`src/rtl/flag_branch_ctrl.sv`:
```
// -----------------------------------------------------------------------------
// flag_branch_ctrl
//
// EX-stage controller for the NZCV status register and LEGv8 B.cond
// resolution.
//
// The block does three things:
//   - It generates the status-register write enable for flag-setting EX
//     instructions.
//   - It resolves a B.cond waiting in ID against the freshest flags
//     available. In-flight ALU flags are forwarded in the same cycle they are
//     produced.
//   - It stalls ID while a flag-setting EX instruction is still multi-cycle.
//
// Saturating counters record taken branches and flag-hazard wait cycles.
//
// Handshake (ID <-> this block):
//   - ID raises br_req with br_cond and holds both until br_ack.
//   - The block answers with a one-cycle br_ack pulse. br_taken is valid in
//     that same cycle.
//   - br_kill withdraws a request that has not yet been acknowledged. Once
//     the response cycle is reached, the ack is committed and br_kill is
//     ignored.
//   - Because of the response cycle, two acks are always at least two
//     cycles apart.
//
// Ports:
//   clk, rst_n                      clock, asynchronous active-low reset
//   ex_valid, ex_set_flags          EX holds a valid flag-setting instruction
//   ex_stall                        EX ALU flags not final this cycle
//   ex_flush                        EX instruction squashed this cycle
//   alu_n/z/c/v                     combinational ALU flags of EX
//   sreg_n/z/c/v                    current status-register contents
//   br_req, br_cond[3:0], br_kill   B.cond request from ID
//   sreg_up                         status-register update enable
//   id_stall                        hold IF/ID
//   br_ack, br_taken                registered branch resolution
//   taken_cnt, stall_cnt            saturating performance counters
//   dbg_state                       current FSM state (IDLE=0, WAIT=1, RESP=2)
// -----------------------------------------------------------------------------
module flag_branch_ctrl #(
  parameter int CNT_W = 16
) (
  input  logic             clk,
  input  logic             rst_n,
  input  logic             ex_valid,
  input  logic             ex_set_flags,
  input  logic             ex_stall,
  input  logic             ex_flush,
  input  logic             alu_n,
  input  logic             alu_z,
  input  logic             alu_c,
  input  logic             alu_v,
  input  logic             sreg_n,
  input  logic             sreg_z,
  input  logic             sreg_c,
  input  logic             sreg_v,
  input  logic             br_req,
  input  logic [3:0]       br_cond,
  input  logic             br_kill,
  output logic             sreg_up,
  output logic             id_stall,
  output logic             br_ack,
  output logic             br_taken,
  output logic [CNT_W-1:0] taken_cnt,
  output logic [CNT_W-1:0] stall_cnt,
  output logic [1:0]       dbg_state
);

  typedef enum logic [1:0] {
    ST_IDLE = 2'd0,
    ST_WAIT = 2'd1,
    ST_RESP = 2'd2
  } state_t;

  localparam logic [CNT_W-1:0] CNT_MAX = {CNT_W{1'b1}};
  localparam logic [CNT_W-1:0] CNT_ONE = {{(CNT_W-1){1'b0}}, 1'b1};

  state_t           r_state;
  logic [3:0]       r_cond;
  logic             r_ack;
  logic             r_taken;
  logic [CNT_W-1:0] r_taken_cnt;
  logic [CNT_W-1:0] r_stall_cnt;

  logic             w_writer;
  logic             w_src_ok;
  logic             w_n;
  logic             w_z;
  logic             w_c;
  logic             w_v;
  logic [3:0]       w_eval_cond;
  logic             w_eval;

  // A flushed instruction never writes flags, so it is not a hazard.
  assign w_writer = ex_valid & ex_set_flags & ~ex_flush;
  // The only case with no usable flags is a writer whose ALU result is not
  // final yet.
  assign w_src_ok = ~(w_writer & ex_stall);

  // Same-cycle forwarding: a pending writer always wins over the stale
  // register contents.
  assign w_n = w_writer ? alu_n : sreg_n;
  assign w_z = w_writer ? alu_z : sreg_z;
  assign w_c = w_writer ? alu_c : sreg_c;
  assign w_v = w_writer ? alu_v : sreg_v;

  // ID may change br_cond while we wait. The condition captured on entry
  // to WAIT is the one that counts.
  assign w_eval_cond = (r_state == ST_WAIT) ? r_cond : br_cond;

  always_comb begin
    w_eval = 1'b1;
    case (w_eval_cond)
      4'd0:    w_eval = w_z;
      4'd1:    w_eval = ~w_z;
      4'd2:    w_eval = w_c;
      4'd3:    w_eval = ~w_c;
      4'd4:    w_eval = w_n;
      4'd5:    w_eval = ~w_n;
      4'd6:    w_eval = w_v;
      4'd7:    w_eval = ~w_v;
      4'd8:    w_eval = w_c & ~w_z;
      4'd9:    w_eval = ~(w_c & ~w_z);
      4'd10:   w_eval = (w_n == w_v);
      4'd11:   w_eval = (w_n != w_v);
      4'd12:   w_eval = ~w_z & (w_n == w_v);
      4'd13:   w_eval = ~(~w_z & (w_n == w_v));
      default: w_eval = 1'b1;
    endcase
  end

  // rst_n is folded in so that no write can slip through while reset is held.
  assign sreg_up  = rst_n & ex_valid & ex_set_flags & ~ex_stall & ~ex_flush;

  assign id_stall = ((r_state == ST_IDLE) & br_req & ~br_kill) |
                    ((r_state == ST_WAIT) & ~br_kill);

  always_ff @(posedge clk or negedge rst_n) begin
    if (!rst_n) begin
      r_state     <= ST_IDLE;
      r_cond      <= 4'd0;
      r_ack       <= 1'b0;
      r_taken     <= 1'b0;
      r_taken_cnt <= '0;
      r_stall_cnt <= '0;
    end else begin
      r_ack <= 1'b0;
      case (r_state)
        ST_IDLE: begin
          if (br_req && !br_kill) begin
            if (w_src_ok) begin
              r_taken <= w_eval;
              r_ack   <= 1'b1;
              r_state <= ST_RESP;
            end else begin
              // The request cycle is already a lost cycle, so it is
              // counted as a wait cycle. This makes a k-cycle hazard add
              // exactly k to stall_cnt.
              r_cond  <= br_cond;
              r_state <= ST_WAIT;
              if (r_stall_cnt != CNT_MAX) r_stall_cnt <= r_stall_cnt + CNT_ONE;
            end
          end
        end
        ST_WAIT: begin
          if (br_kill) begin
            r_state <= ST_IDLE;
          end else if (w_src_ok) begin
            r_taken <= w_eval;
            r_ack   <= 1'b1;
            r_state <= ST_RESP;
          end else if (r_stall_cnt != CNT_MAX) begin
            r_stall_cnt <= r_stall_cnt + CNT_ONE;
          end
        end
        ST_RESP: begin
          if (r_taken && (r_taken_cnt != CNT_MAX)) r_taken_cnt <= r_taken_cnt + CNT_ONE;
          r_state <= ST_IDLE;
        end
        default: r_state <= ST_IDLE;
      endcase
    end
  end

  assign br_ack    = r_ack;
  assign br_taken  = r_taken;
  assign taken_cnt = r_taken_cnt;
  assign stall_cnt = r_stall_cnt;
  assign dbg_state = r_state;

endmodule

```
`config.mk`:
```
export PLATFORM = asap7
export DESIGN_NAME = flag_branch_ctrl
export DESIGN_NICKNAME = d
export VERILOG_FILES = /design/src/rtl/flag_branch_ctrl.sv
export SDC_FILE = /design/constraint.sdc
export NUM_CORES = 1
export LEC_CHECK = 0
export BUFFER_PORTS_ARGS = -buffer_cell BUFx4_ASAP7_75t_R
export CORE_UTILIZATION = 50
export CORNER = TC
export CTS_CLUSTER_SIZE = 10
export DETAILED_ROUTE_END_ITERATION = 10
export GPL_ROUTABILITY_DRIVEN = 0
export PLACE_DENSITY_LB_ADDON = 0.08
export SETUP_SLACK_MARGIN = 30.0
export SLEW_MARGIN = 20
export SYNTH_ARGS = -nofsm -noshare
export SYNTH_HDL_FRONTEND = slang
export SYNTH_SLANG_ARGS = --single-unit
export TNS_END_PERCENT = 30
```
`constraint.sdc`:
```
# times in ps, capacitances in fF
create_clock -name clk -period 375 [get_ports clk]
set_input_delay 75 -clock clk [delete_from_list [all_inputs] [get_ports clk]]
set_output_delay 75 -clock clk [all_outputs]
set_load 5 [all_outputs]
```
== Word-level counts from Yosys, hierarchy flattened ==
Index checks and enable logic that the tools add are counted.
Word-level totals
  bits of input ports: 20
  register bits after elaboration: 40
  logic and storage cells: 86
Cells by class
  bitwise operators: 22
  add/sub/neg operators: 2
  reductions and logical operators: 10
  multiplexer cells: 24
  eq/ne operators: 22
Operator list (count)
  16-bit two-way mux: 4
  16-bit by 1-bit adder with 16-bit output (second input constant): 2
  16-bit inequality test (second input constant): 2
  16-bit one-hot mux with 2 select lines: 1
  4-bit == test (second input constant): 6
  4-bit by 3-bit == test with 1-bit output (second input constant): 4
  1-bit one-hot mux with 14 select lines: 1
  1-bit bitwise AND: 12
  1-bit two-way mux: 10
  1-bit NOT: 9
  4-bit by 2-bit == test with 1-bit output (second input constant): 2
  2-bit two-way mux: 4
  3-bit AND reduction: 2
  4-bit by 1-bit == test with 1-bit output (second input constant): 1
  4-bit logical NOT: 1
  4-bit two-way mux: 1
  1-bit one-hot mux with 2 select lines: 2
  2-bit one-hot mux with 2 select lines: 1
  2-bit AND reduction: 2
  3-bit inequality test (second input constant): 1
  2-bit by 1-bit == test with 1-bit output (second input constant): 1
  2-bit == test (second input constant): 1
  1-bit logical AND: 2
  2-bit logical NOT: 1
  7 further kinds: 7

== Depth between registers and ports, before layout ==
Gate-level depths: netlist (run 1).
  word-level depth: 10
  mapped depth: 8
  mapped depth without buffers: 7

== Worst setup path after synthesis (run 1) ==
Ideal clock, no wire load.
  path type: register to register
  start point: reg r_taken_cnt[1], in the netlist taken_cnt[1]
  end point: reg r_taken_cnt[12], in the netlist taken_cnt[12]
  arrival: 323.4 ps
  stages on the path, launching flop included: 8
  period minus slack after synthesis: 342.4 ps
  data required time: 356.0 ps
  path slack: 32.6 ps
  cell sequence: DFFASRHQNx1 > OR4x1 > OR5x1 > OR2x2 > OR3x1 > OR3x1 > NOR2x1 > OA21x2
On the way
  cells in the longest elaborated chain, start to end: 3
  elaborated cells between the ends (all ways): 4
Ends and longest elaborated chain
  from (decl): RTL line 83  | logic [CNT_W-1:0] r_taken_cnt;
  from (signal assigned): RTL line 178  | if (r_taken && (r_taken_cnt != CNT_MAX)) r_taken_cnt <= r_taken_cnt + CNT_ONE;
  branches (longest 3 deep; another with 16-bit by 1-bit adder with 16-bit output)
Parallel ways; which one is timed is not known.
A chain may end at the register's enable or synchronous reset.

== Worst setup path after layout (run 1) ==
  start point: reg r_taken_cnt[2], in the netlist taken_cnt[2]
  end point: reg r_taken_cnt[12], in the netlist taken_cnt[12]
The elaborated chain is that of the path after synthesis.

==> impl_metrics.ini, run 1 <==
[timing]
slew_violations = 0
fin_crit_sh_pct = 89.9
period_minus_slack_ps = 337
holdWs_ps = 45.2
slew_headroom_pct = 61.1
setup_viol = 0
finClkSkew_ps = 6.39
tightest_slew_ps = 125
hold_viol = 0
rsz0062_at_grt = yes
fmax_ghz = 2.97
setup_tns_ps = 0

[synth]
synth_seq_area_share_pct = 43.9
synth.area.top_cells = DFFASRHQNx1 44%, XNOR2x2 9.8%, INVx1 6.2%
synthTopCellsByCount = 49 x INVx1, 40 x DFFASRHQNx1, 21 x XNOR2x2
synth_seq_cells = 40
synth_top_area_cell = DFFASRHQNx1
synthDistinctLibCells = 30
async_flop_share_pct = 100
avgSynthCellArea_um2 = 0.141
synth_area_um2 = 34.5
syn_inst = 245
yosysMostFrequentCell = INVx1
synth_top_area_share_pct = 43.9
yosys_warnings = 1
synthFlopType = DFFASRHQNx1

[worst_setup_path]
worst-path-max-fanout = 4
startpoint_type = flip-flop
critPathRequiredTime_ps = 415
reg2reg_setup_slack_ps = 38
arrival_ps = 377
rr_startpoint = taken_cnt[2]
timing.rr.end = taken_cnt[12]
worstSetupPathType = reg2reg
crit_path_end_kind = flip-flop
worstRegToRegCells = 7

[global_routing]
grt_use_total_pct = 6.99
grt_pass1_vias = 2316
gr-total-overflow = 0
grt_pass1_wl_um = 998
grt_start_max_net_pins = 41

[layout]
layout-drive-gt1-share_pct = 37.1
area_delta_synth_final_pct = 30.8
nNetsFinal = 375
stdcell_count = 416
ff_latch_area_um2 = 15.2
n_antenna_cell = 0
multi_input_area_um2 = 17.0
fill_cells = 386
utilization_pct = 67.5

[routing]
postRouteAntennaNets = 0
wl_per_cell_um = 1.42
vias = 2439
drt-total-wl_um = 592
drtIter0Drc = 43
via_per_inst = 5.86
remaining_drc_errors = 0
dr.pass1.iters = 2

[clock_tree]
cts.sinks = 40
cts_tree = built
clock_path_buffers = 2
htreeDepth = 2
cts_resized = 0
clock_latency_ps = 56
root_buffer = BUFx2
cts_buffers = 5
path_clk_slew_ps = 37

[power]
p_leak_nw = 36.8
cellPowerDensity_mw_per_mm2 = 7000
peakVddDrop_mv = 2.43

[hold_path]
min_to = r_cond[0]
hp-start = br_cond[0]
hold_class = in2reg
hold_depth = 2

[place]
port_buffers = 57
dp.cells = 402
dp_hpwl_um = 477

[floorplanning]
core_area_um2 = 66.9
start_util_pct = 51.6
die_area_um2 = 106
die_h_um = 10.3
die_x_um = 10.3
io_pins = 58
rows = 30

[job]
max_cap_violations = 0

[status]
status = finished clean
## kinds of logic (layout without fill, tap and decap cells)
kind of cell / count (synthesis) / in the layout / share of synthesized area (%)
simple gates: 85 / 85 / 23.1
buf+inv: 52 / 124 / 6.80
compound gates: 43 / 43 / 14.9
flops: 40 / 40 / 43.9
xor+xnor: 24 / 24 / 11.2
other cells: 1 / 40 / 0.127
## metal layers
layer / wire length [um] / GRT usage (%)
M7: 0 / 0
M6: 0 / 0
M5: 23 / 2.57
M4: 48 / 3.22
M3: 284 / 13.3
M2: 234 / 15.2
## sequential cells by signal, summed over array words and instances (netlist names)
register and count:
r_cond 4, taken_cnt 16, br_ack 1, br_taken 1
dbg_state 2, stall_cnt 16
## layout make-up
type                    count  area share, %
multi-input cells         152           37.6
clock buffers               6           1.19
clock inverters             2          0.387
tie cells                  40           3.87
flip-flops and latches     40           33.6
well taps                  60           3.87
inverters                  50           4.88
repair buffers             66           14.6
## repair_timing
item,CTS,global route
hold buffers,0,0
endpoints found under the hold margin,0,0
setup buffers,1,5
setup endpoints to repair,1,2
pin swaps,0,3
## worst max-delay path, cell delays in order (launching register included)
cell	delay [ps]
DFFASRHQNx1	68
OR4x1	51
OR5x1	56
OR2x2	31
OR3x1	39
OR3x1	42
NOR2x1	13
OA21x2	22
## cells in the final DEF, fill, tap and decap left out, drive strengths merged, types with 9 or more instances in the layout
cell       count
AO21           9
AND3           9
OAI21          9
TIEHI         40
BUF           72
OR4            9
DFFASRHQN     40
OR3           16
NOR2          13
OA21          10
AND2          12
INV           52
XNOR2         22
## stage by stage
step                total power [mW]  setup slack, ps  instance area [um2]
floorplan                      0.202             32.6                 36.2
global placement               0.242             38.0                 43.9
detailed placement             0.243             34.1                 43.9
CTS                            0.312             30.5                 44.7
global route                   0.327             29.7                 45.2
finish                         0.316             38.0                 45.2
## worst max-delay path by stage
stage                      start            end  depth (start not counted)
global placement    taken_cnt[2]  taken_cnt[12]                          7
finish              taken_cnt[2]  taken_cnt[12]                          7
detailed placement  taken_cnt[2]  taken_cnt[12]                          7
CTS                 taken_cnt[3]  taken_cnt[12]                          7
global route        dbg_state[0]       br_taken                          7
floorplan           taken_cnt[1]  taken_cnt[12]                          7
## power by group
group,switching (mW),internal (mW),total [mW]
registers,0.0133,0.110,0.124
logic,0.0619,0.0618,0.124
clock network,0.0432,0.0253,0.0686
total,0.118,0.198,0.316
No activity file was read; power rests on OpenSTA's default activity.
==> inputs of run 2 (changes only) <==
- CORE_UTILIZATION: 50 -> 45
- MAX_ROUTING_LAYER: not set -> M5
==> impl_metrics.ini, run 2 (synthesized netlist as in run 1, its figures left out) <==
[worst_setup_path]
arrival_ps = 380
timing.rr.end = taken_cnt[12]
crit_path_end_kind = flip-flop
slowest_stage = DFFASRHQNx1
rr_startpoint = taken_cnt[1]
setup.worst_path.start = taken_cnt[1]
worstSetupEndpoint = taken_cnt[12]
startpoint_type = flip-flop
cp_common_cell = OR3x1
max_stage_delay_ps = 69
reg2reg_setup_slack_ps = 35
worstRegToRegCells = 7
critPathRequiredTime_ps = 415
worst-path-max-fanout = 4
worstSetupPathType = reg2reg
crit_chain = OR4x1 > OR5x1 > OR2x2 > OR3x1 > OR3x1 > NOR2x1 > OA21x2

[clock_tree]
root_buffer = BUFx2
clock_path_buffers = 2
path_clk_slew_ps = 38
cts.sinks = 40
htreeDepth = 2
cts_resized = 0
cts_buffers = 5
clock_latency_ps = 55
cts_tree = built

[timing]
setup_tns_ps = 0
layout_setup_ws_ps = 35.3
rsz0062_at_grt = yes
fmax_ghz = 2.94
period_minus_slack_ps = 340
finClkSkew_ps = 5.49
holdWs_ps = 43.8
fin_crit_sh_pct = 90.6
slew_headroom_pct = 60.0
slew_violations = 0
hold_viol = 0
tightest_slew_ps = 128
setup_viol = 0

[power]
power.total_mw = 0.314
peakVddDrop_mv = 2.00
cellPowerDensity_mw_per_mm2 = 6970
p_leak_nw = 36.2

[layout]
layout-drive-gt1-share_pct = 36.5
n_antenna_cell = 0
stdcell_count = 417
multi_input_area_um2 = 17.0
final_cell_mix = 57 x BUFx4, 49 x INVx1, 40 x DFFASRHQNx1, 40 x TIEHIx1, 21 x XNOR2x2
ff_latch_area_um2 = 15.2
final_common_cell = BUFx4
nNetsFinal = 372
fill_cells = 424
area_delta_synth_final_pct = 30.4

[global_routing]
grt_util_m4_pct = 2.08
grt_start_max_net_pins = 41
grt_use_total_pct = 8.67
use_m3_pct = 13.1
grtUsagem2_pct = 15.1
gr-total-overflow = 0
grt_pass1_vias = 2341
top_usage_layer = M2
grt_pass1_wl_um = 991

[status]
status = finished clean

[routing]
vias = 2493
drtIter0Drc = 36
postRouteAntennaNets = 0
wl_per_cell_um = 1.42
dr.pass1.iters = 2
drt-total-wl_um = 593
via_per_inst = 5.98
remaining_drc_errors = 0

[place]
dp.cells = 406
dp_hpwl_um = 488
port_buffers = 57
dp_slack_ps = 35.7

[floorplanning]
core_area_um2 = 75.1
rows = 32
die_x_um = 10.8
die_h_um = 10.8
io_pins = 58
start_util_pct = 46.0
die_area_um2 = 116

[hold_path]
hold_class = in2reg

[job]
max_cap_violations = 0
-- run 2: changes by cell type in the layout (fill, tap and decap cells not counted), sizes merged --
cell	previous run	this run
BUF	72	69
-- run 2: what timing repair did --
item / CTS / global route
setup endpoints to repair: 1 / 3
hold buffers: 0 / 0
setup buffers: 0 / 3
pin swaps: 1 / 1
-- run 2: worst min-delay path by stage --
stage,depth (start not counted),startpoint,slack [ps],endpoint
floorplan,0,rst_n,54,br_ack
global placement,1,stall_cnt[15],60,stall_cnt[15]
detailed placement,1,stall_cnt[15],62,stall_cnt[15]
CTS,2,br_cond[0],43,r_cond[0]
global route,2,br_cond[0],40,r_cond[0]
finish,2,br_cond[0],44,r_cond[0]
-- run 2: power breakdown --
part           internal (mW)  total (mW)  switching (mW)
combinational         0.0596       0.121          0.0614
clock                 0.0254      0.0687          0.0433
sequential             0.110       0.124          0.0134
total                  0.195       0.314           0.118
-- run 2: area by class of cell --
| class | count | share of cell area (%) |
|---|---|---|
| Clock buffer | 6 | 1.20 |
| Clock inverter | 2 | 0.389 |
| Inverter | 50 | 4.89 |
| Multi-Input combinational cell | 152 | 37.7 |
| Sequential cell | 40 | 33.7 |
| Tap cell | 64 | 4.15 |
| Tie cell | 40 | 3.89 |
| Timing Repair Buffer | 63 | 14.1 |
-- run 2: critical path: cells and delay by family (launching register included) --
kind | cells | cell delay [ps]
DFF | 1 | 69
and+or+nand+nor | 6 | 234
AOI/OAI and AO/OA | 1 | 22
-- run 2: through the flow --
stage	instance area (um2)	util, %
final	45.0	59.9
after global routing	45.0	59.9
after CTS	44.7	59.6
after detailed placement	44.0	58.6
after global placement	44.0	58.6
after floorplan	36.2	-
-- run 2: routing by layer --
layer | vias to the layer above | share of wire (%) | wire [um]
M1 | 982 | - | -
M2 | 1367 | 41 | 242
M3 | 112 | 48 | 284
M4 | 32 | 6.1 | 36
M5 | 0 | 4.9 | 29
M6 | 0 | 0 | 0
M7 | - | 0 | 0
==> inputs of run 3 (changes only) <==
- clock period: 375 -> 400 ps (I/O delays scaled with it)
==> impl_metrics.ini, run 3 (synthesized netlist as in run 1, its figures left out) <==
[routing]
wl_per_cell_um = 1.45
via_per_inst = 5.97
dr.pass1.iters = 3
drtIter0Drc = 41
postRouteAntennaNets = 0
vias = 2452
remaining_drc_errors = 0
drt-total-wl_um = 598

[power]
p_sw_share_pct = 37.5
p_leak_nw = 35.6
peakVddDrop_mv = 2.02
p_clk_share_pct = 22.1
cellPowerDensity_mw_per_mm2 = 6340
pwr-share-comb_pct = 35.6
p_switching_mw = 0.106
power.total_mw = 0.282
p_int_mw = 0.176
p_seq_share_pct = 42.3

[layout]
fill_cells = 426
n_antenna_cell = 0
nNetsFinal = 367
final_area_um2 = 44.5
ff_latch_area_um2 = 15.2
stdcell_count = 411
final_common_cell = BUFx4
layout-drive-gt1-share_pct = 35.4
multi_input_area_um2 = 17.0
area_delta_synth_final_pct = 28.9
final_cell_mix = 57 x BUFx4, 49 x INVx1, 40 x DFFASRHQNx1, 40 x TIEHIx1, 21 x XNOR2x2

[worst_setup_path]
rr_startpoint = taken_cnt[1]
crit_path_end_kind = flip-flop
critPathRequiredTime_ps = 439
worst-path-max-fanout = 5
slowest_stage = DFFASRHQNx1
reg2reg_setup_slack_ps = 41
worstSetupPathType = reg2reg
crit_chain = OR4x1 > OR5x1 > OR2x2 > OR3x1 > OR3x1 > NOR2x1 > OA21x2
timing.rr.end = taken_cnt[12]
max_stage_delay_ps = 81
arrival_ps = 398
worstRegToRegCells = 7
cp_common_cell = OR3x1
startpoint_type = flip-flop

[global_routing]
grt_pass1_wl_um = 1010
grt_pass1_vias = 2389
gr-total-overflow = 0
grt_use_total_pct = 8.80
grt_start_max_net_pins = 41

[clock_tree]
holdBufCountCts = 0
cts_tree = built
htreeDepth = 2
cts_resized = 0
path_clk_slew_ps = 35
cts_buffers = 5
clock_path_buffers = 2
clock_latency_ps = 54
post-cts-setup-buffer-count = 0
cts.sinks = 40
root_buffer = BUFx2

[floorplanning]
core_area_um2 = 75.1
start_util_pct = 46.0
rows = 32
die_x_um = 10.8
die_area_um2 = 116
die_h_um = 10.8
io_pins = 58

[job]
max_cap_violations = 0

[place]
port_buffers = 57
dp_hpwl_um = 488
placed_area_um2 = 43.9
dp.cells = 404

[timing]
hold_viol = 0
holdWs_ps = 53.7
setup_viol = 0
rsz0062_at_grt = no
slew_headroom_pct = 60.8
fin_crit_sh_pct = 89.6
slew_violations = 0
period_minus_slack_ps = 359
tightest_slew_ps = 126
finClkSkew_ps = 6.52
fmax_ghz = 2.79
setup_tns_ps = 0

[hold_path]
hold_class = in2reg
min_to = r_cond[0]
hold_depth = 2
hp-start = br_cond[0]

[status]
status = finished clean
==> run 3: cell types whose count changed in the layout (fill, tap and decap cells not counted) <==
cell,previous run,this run
BUFx10,0,1
INVx4,0,1
BUFx3,6,1
BUFx8,1,0
INVx5,1,0
INVx3,1,0
==> run 3: worst max-delay path by stage <==
stage / start / endpoint / slack (ps)
final: taken_cnt[1] / taken_cnt[12] / 41
after global routing: taken_cnt[1] / taken_cnt[12] / 32
after CTS: taken_cnt[1] / taken_cnt[12] / 43
after detailed placement: taken_cnt[1] / taken_cnt[12] / 48
after global placement: taken_cnt[1] / taken_cnt[12] / 51
after floorplan: taken_cnt[1] / taken_cnt[12] / 58
==> run 3: layer usage <==
metal / up-vias / wire length, um / GRT usage (%) / part of all wire, %
M7: - / 0 / - / 0
M1: 971 / - / - / -
M2: 1313 / 241 / 15.3 / 40
M5: 0 / 31 / 2.39 / 5.2
M3: 135 / 282 / 13.3 / 47
M4: 33 / 44 / 2.04 / 7.4
M6: 0 / 0 / - / 0
==> run 3: power by group through the flow <==
stage / logic [mW] / registers [mW] / clock network, mW
2_1_floorplan: 0.0690 / 0.120 / 0
3_3_place_gp: 0.100 / 0.122 / 0
3_5_place_dp: 0.101 / 0.123 / 0
4_1_cts: 0.101 / 0.119 / 0.0639
5_1_grt: 0.106 / 0.121 / 0.0671
6_report: 0.101 / 0.119 / 0.0622
==> run 3: final cells by class <==
| class | instances | share of cell area [%] |
|---|---|---|
| multi-input combinational | 152 | 38.1 |
| sequential | 40 | 34.1 |
| timing repair buffer | 58 | 13.3 |
| inverter | 50 | 4.95 |
| tap | 64 | 4.19 |
| tie | 40 | 3.93 |
| clock buffer | 6 | 1.28 |
| clock inverter | 1 | 0.197 |
==> run 3: per-stage QoR <==
stage | util (%) | setup slack (ps)
6_report | 59.3 | 41.5
5_1_grt | 59.3 | 32.3
4_1_cts | 59.3 | 42.6
3_5_place_dp | 58.4 | 48.1
3_3_place_gp | 58.4 | 50.8
2_1_floorplan | - | 57.6
==> run 3: critical path: cells and delay by family (launching register included) <==
kind	cells	cell delay (ps)
compound gates	1	22
flops	1	81
simple gates	6	241
